<file path="src/rtl/mem_port_scheduler.sv">
// Arbitrates the single data-RAM port between a scalar requester and a VLEN-word
// vector burst requester; round-robin on ties, synchronous-read RAM with 1-cycle latency.
module mem_port_scheduler #(
  parameter int ADDR_W = 19,
  parameter int DATA_W = 32,
  parameter int VLEN   = 18,
  parameter int IDX_W  = 5
) (
  input  logic              clk,
  input  logic              rst,
  input  logic              s_req,
  input  logic              s_we,
  input  logic [ADDR_W-1:0] s_addr,
  input  logic [DATA_W-1:0] s_wdata,
  output logic              s_ack,
  output logic [DATA_W-1:0] s_rdata,
  input  logic              v_req,
  input  logic              v_we,
  input  logic [ADDR_W-1:0] v_base,
  input  logic [DATA_W-1:0] v_wdata,
  output logic [IDX_W-1:0]  v_idx,
  output logic              v_rvalid,
  output logic [IDX_W-1:0]  v_ridx,
  output logic [DATA_W-1:0] v_rdata,
  output logic              v_done,
  output logic [ADDR_W-1:0] mem_addr,
  output logic              mem_re,
  output logic              mem_we,
  output logic [DATA_W-1:0] mem_wdata,
  input  logic [DATA_W-1:0] mem_rdata,
  output logic              busy
);

  typedef enum logic [1:0] {IDLE, S_ISSUE, V_ISSUE, DRAIN} state_t;
  typedef enum logic {GRANT_SCAL, GRANT_VEC} grant_t;

  localparam logic [IDX_W-1:0] LAST_IDX = IDX_W'(VLEN - 1);

  state_t              state;
  grant_t              last_grant;
  logic                op_we;
  logic [DATA_W-1:0]   s_wdata_q;
  logic                pick_vec;
  logic                pick_we;

  // Vector wins a tie only when the scalar side was granted last.
  assign pick_vec = v_req && (!s_req || (last_grant == GRANT_SCAL));
  assign pick_we  = pick_vec ? v_we : s_we;

  // Read data is the RAM output passed straight through; it lands in the cycle
  // the registered s_ack / v_rvalid are high.
  assign s_rdata   = mem_rdata;
  assign v_rdata   = mem_rdata;
  assign mem_wdata = (state == V_ISSUE) ? v_wdata : s_wdata_q;
  assign busy      = (state != IDLE);

  // NOTE: all state here uses non-blocking assignments so every register samples
  // pre-edge values; blocking assignments would make update order matter.
  always_ff @(posedge clk) begin
    if (rst) begin
      state      <= IDLE;
      last_grant <= GRANT_VEC;
      op_we      <= 1'b0;
      s_wdata_q  <= '0;
      mem_addr   <= '0;
      mem_re     <= 1'b0;
      mem_we     <= 1'b0;
      s_ack      <= 1'b0;
      v_done     <= 1'b0;
      v_rvalid   <= 1'b0;
      v_idx      <= '0;
      v_ridx     <= '0;
    end else begin
      s_ack    <= 1'b0;
      v_done   <= 1'b0;
      v_rvalid <= 1'b0;
      case (state)
        IDLE: begin
          if (s_req || v_req) begin
            last_grant <= pick_vec ? GRANT_VEC : GRANT_SCAL;
            op_we      <= pick_we;
            s_wdata_q  <= s_wdata;
            mem_addr   <= pick_vec ? v_base : s_addr;
            mem_re     <= !pick_we;
            mem_we     <= pick_we;
            v_idx      <= '0;
            state      <= pick_vec ? V_ISSUE : S_ISSUE;
          end
        end
        S_ISSUE: begin
          mem_re <= 1'b0;
          mem_we <= 1'b0;
          s_ack  <= 1'b1;
          state  <= DRAIN;
        end
        V_ISSUE: begin
          // Data for the element issued this cycle returns next cycle.
          v_rvalid <= !op_we;
          v_ridx   <= v_idx;
          if (v_idx == LAST_IDX) begin
            mem_re <= 1'b0;
            mem_we <= 1'b0;
            v_done <= 1'b1;
            state  <= DRAIN;
          end else begin
            v_idx    <= v_idx + 1'b1;
            mem_addr <= mem_addr + 1'b1;
          end
        end
        DRAIN: state <= IDLE;
        default: state <= IDLE;
      endcase
    end
  end

endmodule

</file>
<file path="config.mk">
export PLATFORM = ihp-sg13g2
export DESIGN_NAME = mem_port_scheduler
export DESIGN_NICKNAME = d
export VERILOG_FILES = /design/src/rtl/mem_port_scheduler.sv
export SDC_FILE = /design/constraint.sdc
export NUM_CORES = 1
export LEC_CHECK = 0
export BUFFER_PORTS_ARGS = -buffer_cell sg13g2_buf_4
export CORE_MARGIN = 20
export CORE_UTILIZATION = 40
export DETAILED_ROUTE_END_ITERATION = 8
export HOLD_SLACK_MARGIN = 0.02
export PLACE_DENSITY = 0.73
export SLEW_MARGIN = 20
export SYNTH_ARGS = -nofsm -noshare
export SYNTH_HDL_FRONTEND = slang
export SYNTH_SLANG_ARGS = --single-unit
</file>
<file path="constraint.sdc">
create_clock -name clk -period 3.3 [get_ports clk]
set_clock_uncertainty 0.15 [all_clocks]
set_input_delay 0.165 -clock clk [delete_from_list [all_inputs] [get_ports clk]]
set_output_delay 0.165 -clock clk [all_outputs]
set_load 0.02 [all_outputs]
</file>
After elaboration in Yosys (flattened, before gate mapping)
Cells that the tools add are included.
W data, S select, Z words.
{"block": "word_totals", "word_cells": 59, "input_bits": 140, "mem_bits_rw": 0, "mem_count": 0, "rom_bits": 0, "out_inout_bits": 131, "latchBits": 0, "ff_bits": 70}
{"block": "classes", "eq_ne": 7, "mul": 0, "shift": 0, "order_cmp": 0, "n_bitwise": 2, "div_mod_pow": 0, "mux": 21, "addsub": 2, "n_reduce_logical": 15}
{"operator": "$mux W19", "count": 3}
{"operator": "$pmux W19 S2", "count": 1}
{"operator": "$mux W32", "count": 1}
{"operator": "$add A19 B1 Y19 const B", "count": 1}
{"operator": "$mux W5", "count": 2}
{"operator": "$pmux W5 S2", "count": 1}
{"operator": "$pmux W2 S4", "count": 1}
{"operator": "$mux W1", "count": 7}
{"operator": "$mux W2", "count": 3}
{"operator": "$pmux W1 S3", "count": 2}
{"operator": "$reduce_and A3 Y1", "count": 2}
{"operator": "$add A5 B1 Y5 const B", "count": 1}
{"operator": "$eq A5 B5 Y1 const B", "count": 1}
{"operator": "$eq A2 B2 Y1 const B", "count": 2}
{"operator": "$ne A2 B2 Y1 const B", "count": 2}
{"operator": "$reduce_and A2 Y1", "count": 2}
{"operator": "$reduce_bool A2 Y1", "count": 2}
{"operator": "$logic_not A1 Y1", "count": 3}
{"operator": "$reduce_bool A3 Y1", "count": 1}
{"operator": "$eq A2 B1 Y1 const B", "count": 1}
{"operator": "$logic_not A2 Y1", "count": 1}
{"operator": "$logic_or A1 B1 Y1", "count": 2}
{"operator": "$ne A2 B1 Y1 const B", "count": 1}
{"operator": "$not A1 Y1", "count": 2}
{"operator": "2 further kinds", "count": 2}

Logic depth before layout (Yosys ltp)
Gate-level depths: netlist of the first run.
{"block": "depth", "word_depth": 7, "mapped_depth": 8, "mapped_depth_nobuf": 6}

Least setup slack after synthesis of the first run
Ideal clock, no wire load.
{"block": "synth_timing", "path_type": "flip-flop to flip-flop", "startpoint": "register mem_addr[1]", "endpoint": "register mem_addr[12]", "setup_time_ps": 138, "arrival_ps": 1017, "path_stages_with_launch": 8, "n_path_buf": 2, "required_time_ps": 3012, "synth_period_minus_slack_ps": 1305, "path_slack_ps": 1995, "path_cell_list": "dfrbpq_1 and4_1 buf_8 and3_2 buf_8 a21oi_1 nand2b_1 a221oi_1"}
{"block": "synth_via", "elab_chain_len": 3}
{"item": "start, declared", "line": "26", "source": "output logic [ADDR_W-1:0] mem_addr,"}
{"item": "start signal, assigned", "line": "83", "source": "mem_addr <= pick_vec ? v_base : s_addr;"}
{"item": "start signal, assigned", "line": "107", "source": "mem_addr <= mem_addr + 1'b1;"}
{"item": "$add A19 B1 Y19", "line": "107"}
{"item": "$mux W19", "line": "100", "source": "if (v_idx == LAST_IDX) begin"}
{"item": "$pmux W19 S2", "line": "77", "source": "case (state)"}
Every way passes these cells. The select of a mux whose other input is x is not followed.
A chain may end at the register's enable or synchronous reset.

Worst setup path in the final report of the first run
{"block": "layout_timing", "startpoint": "register state[1]", "endpoint": "output mem_wdata[10]"}
{"block": "layout_via", "elab_chain_len": 2}
{"item": "start, declared", "line": "39", "source": "state_t state;"}
{"item": "start signal, assigned", "line": "87", "source": "state <= pick_vec ? V_ISSUE : S_ISSUE;"}
{"item": "$eq A2 B2 Y1", "line": "54", "source": "assign mem_wdata = (state == V_ISSUE) ? v_wdata : s_wdata_q;"}
{"item": "$mux W32", "line": "54"}
{"item": "end, declared", "line": "29", "source": "output logic [DATA_W-1:0] mem_wdata,"}
Every way passes these cells.

==> metrics.yaml, run 1 <==
status: "finished with violations"
violations: "max-fanout violations"
antenna_found_initial: 0
die_x_um: 181.7
p_leak_nw: 565.5
fill_cells: 989
hold_viol: 0
finalSetupTns_ns: 0
power_density_mw_per_mm2: 245.1
place_ws_ns: 1.527
worst_pin_slew_ns: 0.3892
ys_types: 38
relSlewSlack_pct: 84.48
max_freq_mhz: 484.1
rsz0062_at_grt: "no"
holdCritPathClass: "in -> reg"
synth_seq_cells: 70
core_mm2: 0.01920
drc: 0
diodes: 0
crit_path_frequent_cell: "buf_1"
final_cell_mix: "174 x buf_4, 84 x nand2_1, 70 x dfrbpq_1, 70 x tiehi, 52 x a21oi_1"
cp_max_fo: 8
fin_crit_sh_pct: 62.60
worstPathArrival_ns: 1.75
seq_area_mm2: 0.003429
design_area_mm2: 0.01181
gp_congestion: 0.5628
clk_pin_slew_ns: 0.03
wl_per_cell_um: 26.96
nets: 905
io_pins: 271
port_buffers: 174
cts_tree: "built"
crit_type: "reg -> out"
drv_fanout: 1
dpl.hpwl_um: 16520
finalWorstSetupSlack_ns: 1.234
max_stage_delay_ns: 0.26
multi_input_area_mm2: 0.003553
htreeDepth: 4
setup_violations: 0
cts-hold-fix-buffers: 37
cp_top_family: "buffers and inverters"
post_cts.repair.setup_buffers: 0
yosys_warnings: 1
dieArea_mm2: 0.03301
cts_resized: 0
drtPass1Iterations: 4
end_kind: "output pin"
grt_pass1_vias: 4471
grt-ovfl-total: 0
required_ns: 2.98
tapCellCount: 0
via_per_inst: 5.424
final_common_cell: "buf_4"
drv_cap: 0
grt_pass1_wl_um: 32070
grt_max_degree: 17
start_util_pct: 41.82
post_synth_inst_count: 523
ir_drop_v: 0.01242
drt-initial-drc-count: 218
clock_latency_ns: 0.29
crit_buf_inv: 4
drive_above_1_share_pct: 26.39
root_buffer: "buf_8"
cts_sinks: 70
setup.worst_path.start_class: "flip-flop"
via_count: 4193
cp_slowest_cell: "nor2b_1"
worstPathCellList: "nor2b_1 > buf_1 > buf_1 > buf_1 > mux2_1 > buf_4"
syn_area_mm2: 0.008031
die_h_um: 181.7
antenna_left: 0
cts_made_buffers: 17
min_period_ns: 2.066
grt_usage_pct: 8.596
slew_viol_final: 0
clk_path_buf_depth: 2
row_count: 36
area_growth_pct: 47.11
routed_wl_um: 20840
placed_area_mm2: 0.01041
yosysSeqAreaShare_pct: 42.70
avgSynthCellArea_um2: 15.35
-- registers in the layout (all words and copies together), names as in the netlist --
name	count
last_grant	1
mem_addr	19
mem_re	1
mem_we	1
op_we	1
s_ack	1
s_wdata_q	32
state	2
v_done	1
v_idx	5
v_ridx	5
v_rvalid	1
-- worst paths after layout --
path	start	to	slack (ns)	cells past startpoint
setup / recovery	state[1]	mem_wdata[10]	1.23	6
hold / removal	v_base[0]	mem_addr[0]	0.05	4
setup reg to reg	last_grant	mem_addr[14]	1.57	7
hold reg to reg	op_we	v_rvalid	0.11	1
-- through the flow --
stage	util (%)	hold WS [ns]	cells	power [mW]
after detailed placement	54.19	0.1092	709	1.829
after global placement	54.19	0.1063	709	1.816
after floorplan	-	0.08966	592	1.644
after global routing	61.52	0.03147	773	3.002
final	61.52	0.04851	773	2.895
after CTS	61.52	0.02489	773	2.910
-- layout make-up --
class / count / share of cell area (%)
inverter: 14 / 0.6604
timing repair buffer: 254 / 29.14
clock buffer: 17 / 6.343
multi-input combinational: 338 / 30.07
tie: 70 / 4.300
sequential: 70 / 29.03
clock inverter: 10 / 0.4608
-- synthesized netlist by cell type (all sizes together) --
library cell  number  area, um^2
a21o               3       38.10
a21oi             52       471.7
a221oi            11       159.7
a22oi              8       86.79
and2               7       63.50
and3               5       63.50
and4               3       45.36
buf              100       963.4
dfrbpq            70        3429
inv               14       78.02
mux2              51       927.2
nand2             85       620.5
nand2b             7       68.95
nand3              7       63.50
nand3b             4       50.80
nand4              4       43.55
nor2              22       170.6
nor2b              8       72.58
nor3              17       161.5
nor4               3       43.55
o21ai             32       290.3
or2                4       39.92
or3                1       12.70
tiehi              1       7.258
xnor2              4       58.06
-- worst min-delay path: stages --
cell      delay [ns]
buf_4           0.06
mux2_1          0.11
nand2_1         0.05
a221oi_1        0.07
-- kinds of logic (layout without fill, tap and decap cells) --
family          count (synthesis)  count (layout)  share of synthesized area [%]
xor+xnor                        4               4                         0.7230
flops                          70              70                          42.70
other cells                     1              70                        0.09038
simple gates                  177             177                          18.93
compound gates                106             106                          13.03
mux                            51              51                          11.55
buf+inv                       114             295                          12.97
-- report_power, final --
group          total, mW  internal [mW]  switching (mW)
clock network       1.04          0.733           0.309
logic              0.561          0.294           0.267
registers           1.29           1.25          0.0425
-- layer usage --
metal / GRT usage (%) / routed length [um] / up-vias
Metal3: 11.88 / 8244 / 106
Metal2: 23.42 / 12010 / 1882
Metal5: 0 / 0 / -
Metal4: 0.5136 / 587 / 0
Metal1: - / - / 2205
(Power assumes the default switching activity.)
==> run 2, diff against run 1 <==
==> constraint.sdc (replaced) <==
create_clock -name clk -period 1.96 [get_ports clk]
set_clock_uncertainty 0.15 [all_clocks]
set_input_delay 0.098 -clock clk [delete_from_list [all_inputs] [get_ports clk]]
set_output_delay 0.098 -clock clk [all_outputs]
set_load 0.02 [all_outputs]
==> metrics.yaml, run 2 (synthesized netlist as in run 1, its figures left out) <==
status: "finished with violations"
violations: "max-fanout violations"
row_count: 36  # unchanged
fill_cells: 927  # -6.3%
required_ns: 1.97  # -1.01 ns
r2r-start: "mem_addr[1]"
combPwrFrac_pct: 20.2  # +0.8 points
regToRegEndpoint: "mem_addr[12]"
htreeDepth: 4  # unchanged
slew_viol_final: 0  # unchanged
p_leak_nw: 552.3  # -2.3%
clock_latency_ns: 0.29  # about the same
via_count: 4340  # +3.5%
holdCritPathClass: "in -> reg"
power_density_mw_per_mm2: 400.3  # +63%
grt_usage_pct: 8.422  # -0.17 points
cts_sinks: 70  # unchanged
drive_above_1_share_pct: 26.72  # +0.33 points
holdCritStartpoint: "v_base[18]"
port_buffers: 174  # unchanged
core_mm2: 0.01920  # unchanged
final_common_cell: "buf_4"
tapCellCount: 0  # unchanged
start_util_pct: 41.82  # unchanged
area_growth_pct: 52.92
die_h_um: 181.7  # unchanged
drt-initial-drc-count: 196  # -10%
grt_max_degree: 17  # unchanged
layout.cells.non_filler: 801  # +3.6%
clk_path_buf_depth: 2  # unchanged
power_frac_clock_pct: 35.6  # -0.4 points
r2r_cells: 7  # unchanged
grt_pass1_wl_um: 31660  # -1.3%
top_register: "s_wdata_q"
min_to: "mem_addr[18]"
routed_wl_um: 20610  # -1.1%
grt-ovfl-total: 0  # unchanged
diodes: 0  # unchanged
grt_pass1_vias: 4470  # -0.022%
place_inst: 710  # +0.14%
reg_top3: "s_wdata_q: 32 flops, mem_addr: 19 flops"
io_pins: 271  # unchanged
finalSetupTns_ns: 0  # unchanged
p_switching_mw: 1.037  # +68%
cp_max_fo: 8  # unchanged
crit_type: "in -> reg"
drv_cap: 0  # unchanged
min_period_ns: 1.842
clk_pin_slew_ns: 0.03  # about the same
gp_congestion: 0.5609  # -0.34%
r2r_setup_slack_ns: 0.13  # -1.44 ns
end_kind: "flip-flop"
final_cell_mix: "174 x buf_4, 84 x nand2_1, 70 x dfrbpq_1, 70 x tiehi, 64 x dlygate4sd3_1"
die_x_um: 181.7  # unchanged
drv_fanout: 1  # unchanged
drtPass1Iterations: 6  # +2
max_freq_mhz: 542.9
antenna_left: 0  # unchanged
dieArea_mm2: 0.03301  # unchanged
setup_violations: 0  # unchanged
nets: 933  # +3.1%
hold_viol: 0  # unchanged
wl_per_cell_um: 25.73  # -4.5%
cts_made_buffers: 17  # unchanged
seqPwrFrac_pct: 44.2  # -0.4 points
drc: 0  # unchanged
largest_register_ffs: 32  # unchanged
via_per_inst: 5.418  # -0.11%
rsz0062_at_grt: "no"
cts_tree: "built"
worstPathArrival_ns: 1.86  # +0.11 ns
root_buffer: "buf_8"
ir_drop_v: 0.007499  # -40%
post_cts.repair.setup_buffers: 0  # unchanged
switching_share_pct: 21.10  # -0.28 points
hold_depth: 4  # unchanged
dpl.hpwl_um: 16310  # -1.3%
intPower_mw: 3.878  # +70%
setup.worst_path.start_class: "primary input"
antenna_found_initial: 0  # unchanged
worst_pin_slew_ns: 0.3966  # +0.007387 ns
fin_crit_sh_pct: 93.99
relSlewSlack_pct: 84.18  # -0.29 points
[run 2: cell types whose count changed in the layout (fill, tap and decap cells not counted), sizes merged]
cell,before,now
buf,234,235
dlygate4sd3,37,64
[run 2: power groups by stage]
stage / Sequential, mW / Clock (mW) / Combinational (mW)
CTS: 2.17 / 1.77 / 0.996
detailed placement: 2.19 / 0 / 0.894
global route: 2.19 / 1.83 / 1.07
finish: 2.17 / 1.75 / 0.994
floorplan: 2.20 / 0 / 0.568
global placement: 2.19 / 0 / 0.876
[run 2: cell type report]
cell class              instances  area, um^2  area share (%)
clock buffers                  17       749.3           6.102
clock inverters                10       54.43          0.4433
inverters                      14       78.02          0.6353
multi-input cells             338        3553           28.93
flip-flops and latches         70        3429           27.93
tie cells                      70       508.0           4.137
repair buffers                282        3908           31.83
[run 2: worst max-delay path by stage]
| stage | start | to | slack, ns | cells past startpoint |
|---|---|---|---|---|
| floorplan | mem_addr[1] | mem_addr[12] | 0.65 | 7 |
| global placement | state[1] | s_wdata_q[16] | 0.52 | 8 |
| detailed placement | state[1] | s_wdata_q[30] | 0.44 | 8 |
| CTS | s_req | mem_addr[12] | 0.11 | 9 |
| global route | s_req | mem_addr[8] | 0.01 | 9 |
| finish | s_req | mem_addr[16] | 0.12 | 9 |
[run 2: per-layer routing]
layer   up-vias  routed length (um)  global-route usage (%)
Metal5        -                   0                       0
Metal4        0                 720                  0.2703
Metal3      141                8449                   12.13
Metal2     1937               11440                   22.54
Metal1     2262                   -                       -
[run 2: critical path, stage by stage]
cell and delay (ns):
dlygate4sd3_1 0.37, buf_4 0.09, nand2_1 0.06, and2_1 0.26, buf_2 0.22, mux2_1 0.19
dlygate4sd3_1 0.39, o21ai_1 0.10, a221oi_1 0.08
[run 2: what timing repair did]
item,in CTS,in global routing
resized for setup,0,1
endpoints found under the hold margin,56,0
endpoints found under the setup margin,0,1
hold buffers,64,0
[run 2: through the flow]
step / hold slack [ns] / setup WS (ns) / cell area [um^2] / total power, mW / util [%]
3_3_place_gp: 0.04611 / 0.5166 / 10430 / 3.063 / 54.31
3_5_place_dp: 0.04611 / 0.4366 / 10430 / 3.085 / 54.31
6_report: 0.02585 / 0.1179 / 12280 / 4.916 / 63.95
2_1_floorplan: 0.05376 / 0.6547 / 8531 / 2.767 / -
5_1_grt: 0.02008 / 0.01377 / 12280 / 5.093 / 63.95
4_1_cts: 0.02061 / 0.1097 / 12280 / 4.944 / 63.94
==> run 3, diff against run 2 <==
--- a/config.mk
+++ b/config.mk
@@ -10,7 +10,7 @@
 export CORE_UTILIZATION = 40
 export DETAILED_ROUTE_END_ITERATION = 8
 export HOLD_SLACK_MARGIN = 0.02
-export PLACE_DENSITY = 0.73
+export PLACE_DENSITY = 0.76
 export SLEW_MARGIN = 20
 export SYNTH_ARGS = -nofsm -noshare
 export SYNTH_HDL_FRONTEND = slang
==> constraint.sdc (replaced) <==
create_clock -name clk -period 1.5 [get_ports clk]
set_clock_uncertainty 0.15 [all_clocks]
set_input_delay 0.075 -clock clk [delete_from_list [all_inputs] [get_ports clk]]
set_output_delay 0.075 -clock clk [all_outputs]
set_load 0.02 [all_outputs]
==> metrics.yaml, run 3 (synthesized netlist as in run 1, its figures left out) <==
htreeDepth: 4  # unchanged
drtPass1Iterations: 5  # -1
status: "finished with violations"
required_ns: 1.51  # -0.46 ns
crit_type: "in -> reg"
clock_latency_ns: 0.29  # about the same
dieArea_mm2: 0.03301  # unchanged
crit_path_frequent_cell: "dlygate4sd3_1"
cp_max_fo: 4  # -4
via_count: 4638  # +6.9%
power.total_mw: 6.620  # +35%
io_pins: 271  # unchanged
relSlewSlack_pct: 85.59  # +1.4 points
grt_max_degree: 17  # unchanged
drv_cap: 0  # unchanged
violations: "max-fanout violations"
setup.worst_path.start_class: "primary input"
via_per_inst: 5.374  # -0.81%
routed_wl_um: 24290  # +18%
drv_fanout: 1  # unchanged
cts_tree: "built"
max_freq_mhz: 689.4
p_leak_nw: 515.3  # -6.7%
whs_ns: 0.04651  # +0.02067 ns
drive_above_1_share_pct: 26.30  # -0.41 points
drt-initial-drc-count: 274  # +40%
ir_drop_v: 0.01421  # +90%
setup_violations: 0  # unchanged
power_density_mw_per_mm2: 499.3  # +25%
worst_pin_slew_ns: 0.3612  # -0.03538 ns
area_growth_pct: 65.11
holdCritPathClass: "in -> reg"
drc: 0  # unchanged
clk_pin_slew_ns: 0.03  # about the same
antenna_left: 0  # unchanged
routed-wl-metal3_um: 10330  # +22%
gp_congestion: 0.5803  # +3.5%
worstPathCellList: "dlygate4sd3_1 > buf_4 > nand2_1 > and2_2 > mux2_1 > dlygate4sd3_1 > or2_1 > a21oi_1"
hold_viol: 0  # unchanged
dpl.hpwl_um: 16680  # +2.3%
top_register: "s_wdata_q"
tapCellCount: 0  # unchanged
largest_register_ffs: 32  # unchanged
fin_crit_sh_pct: 96.71
row_count: 36  # unchanged
grt_pass1_wl_um: 35540  # +12%
grt-ovfl-total: 0  # unchanged
cts_sinks: 70  # unchanged
root_buffer: "buf_8"
wl_per_cell_um: 28.14  # +9.4%
reg_top3: "s_wdata_q: 32 flops, mem_addr: 19 flops"
diodes: 0  # unchanged
placed_area_mm2: 0.01061  # +1.7%
finalSetupTns_ns: 0  # unchanged
die_x_um: 181.7  # unchanged
drt-metal2-wl_um: 12820  # +12%
cts_made_buffers: 17  # unchanged
max_stage_delay_ns: 0.39  # about the same
final_cell_mix: "179 x buf_4, 107 x dlygate4sd3_1, 84 x nand2_1"
clk_path_buf_depth: 2  # unchanged
worstPathArrival_ns: 1.46  # -0.40 ns
final_common_cell: "buf_4"
nets: 995  # +6.6%
cp_top_family: "buffers and inverters"
end_kind: "flip-flop"
grt_pass1_vias: 4722  # +5.6%
crit_buf_inv: 3  # -1
slew_viol_final: 0  # unchanged
port_buffers: 174  # unchanged
design_area_mm2: 0.01326  # +8.0%
die_h_um: 181.7  # unchanged
start_util_pct: 41.82  # unchanged
cp_slowest_cell: "dlygate4sd3_1"
antenna_found_initial: 0  # unchanged
grt_usage_pct: 9.664  # +1.2 points
wl_metal4_um: 1138  # +58%
core_mm2: 0.01920  # unchanged
min_period_ns: 1.451
==> run 3: cell count changes in the layout (fill, tap and decap cells not counted), sizes merged <==
cell,before,now
buf,235,254
dlygate4sd3,64,107
==> run 3: worst paths after layout <==
path,slack (ns),cells past startpoint,endpoint,from
setup / recovery,0.05,8,mem_re,s_req
hold / removal,0.05,5,mem_addr[9],v_base[9]
setup reg to reg,0.11,9,mem_we,state[1]
hold reg to reg,0.11,1,v_rvalid,op_we
==> run 3: layout make-up <==
type                            instances  area (um^2)
Tie cell                               70        508.0
Multi-Input combinational cell        338         3560
Clock inverter                         10        54.43
Sequential cell                        70         3433
Clock buffer                           17        749.3
Fill cell                             849         5944
Timing Repair Buffer                  344         4877
Inverter                               14        78.02
==> run 3: timing repair <==
item                       in CTS  in global routing
hold endpoints to repair      124                  0
hold buffers                  107                  0
resized for setup               5                  8
cloned                          0                  0
pin swaps                       0                  1
setup buffers                   0                  6
setup endpoints to repair      24                 27
==> run 3: worst register-to-register path, delay by kind of cell (launching register included) <==
| family | cells | stage delay (ns) |
|---|---|---|
| buffers and inverters | 5 | 0.58 |
| AND/OR/NAND/NOR | 3 | 0.25 |
| flip-flops | 1 | 0.20 |
| AO/OA/AOI/OAI | 1 | 0.10 |
==> run 3: metrics by stage <==
stage | util, % | setup slack, ns | instances
5_1_grt | 69.05 | -0.009179 | 863
2_1_floorplan | - | 0.1947 | 592
3_5_place_dp | 55.25 | 0.1316 | 723
3_3_place_gp | 55.25 | 0.1837 | 723
4_1_cts | 68.63 | 0.007929 | 857
6_report | 69.05 | 0.04940 | 863
==> run 3: routing by layer <==
layer	vias to the layer above	global-route usage (%)	part of all wire, %
Metal4	0	0.3514	4.7
Metal5	-	0	0
Metal2	2086	25.29	53
Metal3	169	14.34	43
Metal1	2383	-	-
==> run 3: where the power goes <==
group	internal [mW]	switching (mW)	total [mW]
Combinational	0.811	0.691	1.50
Clock	1.61	0.664	2.28
Sequential	2.75	0.0935	2.84
Total	5.17	1.45	6.62
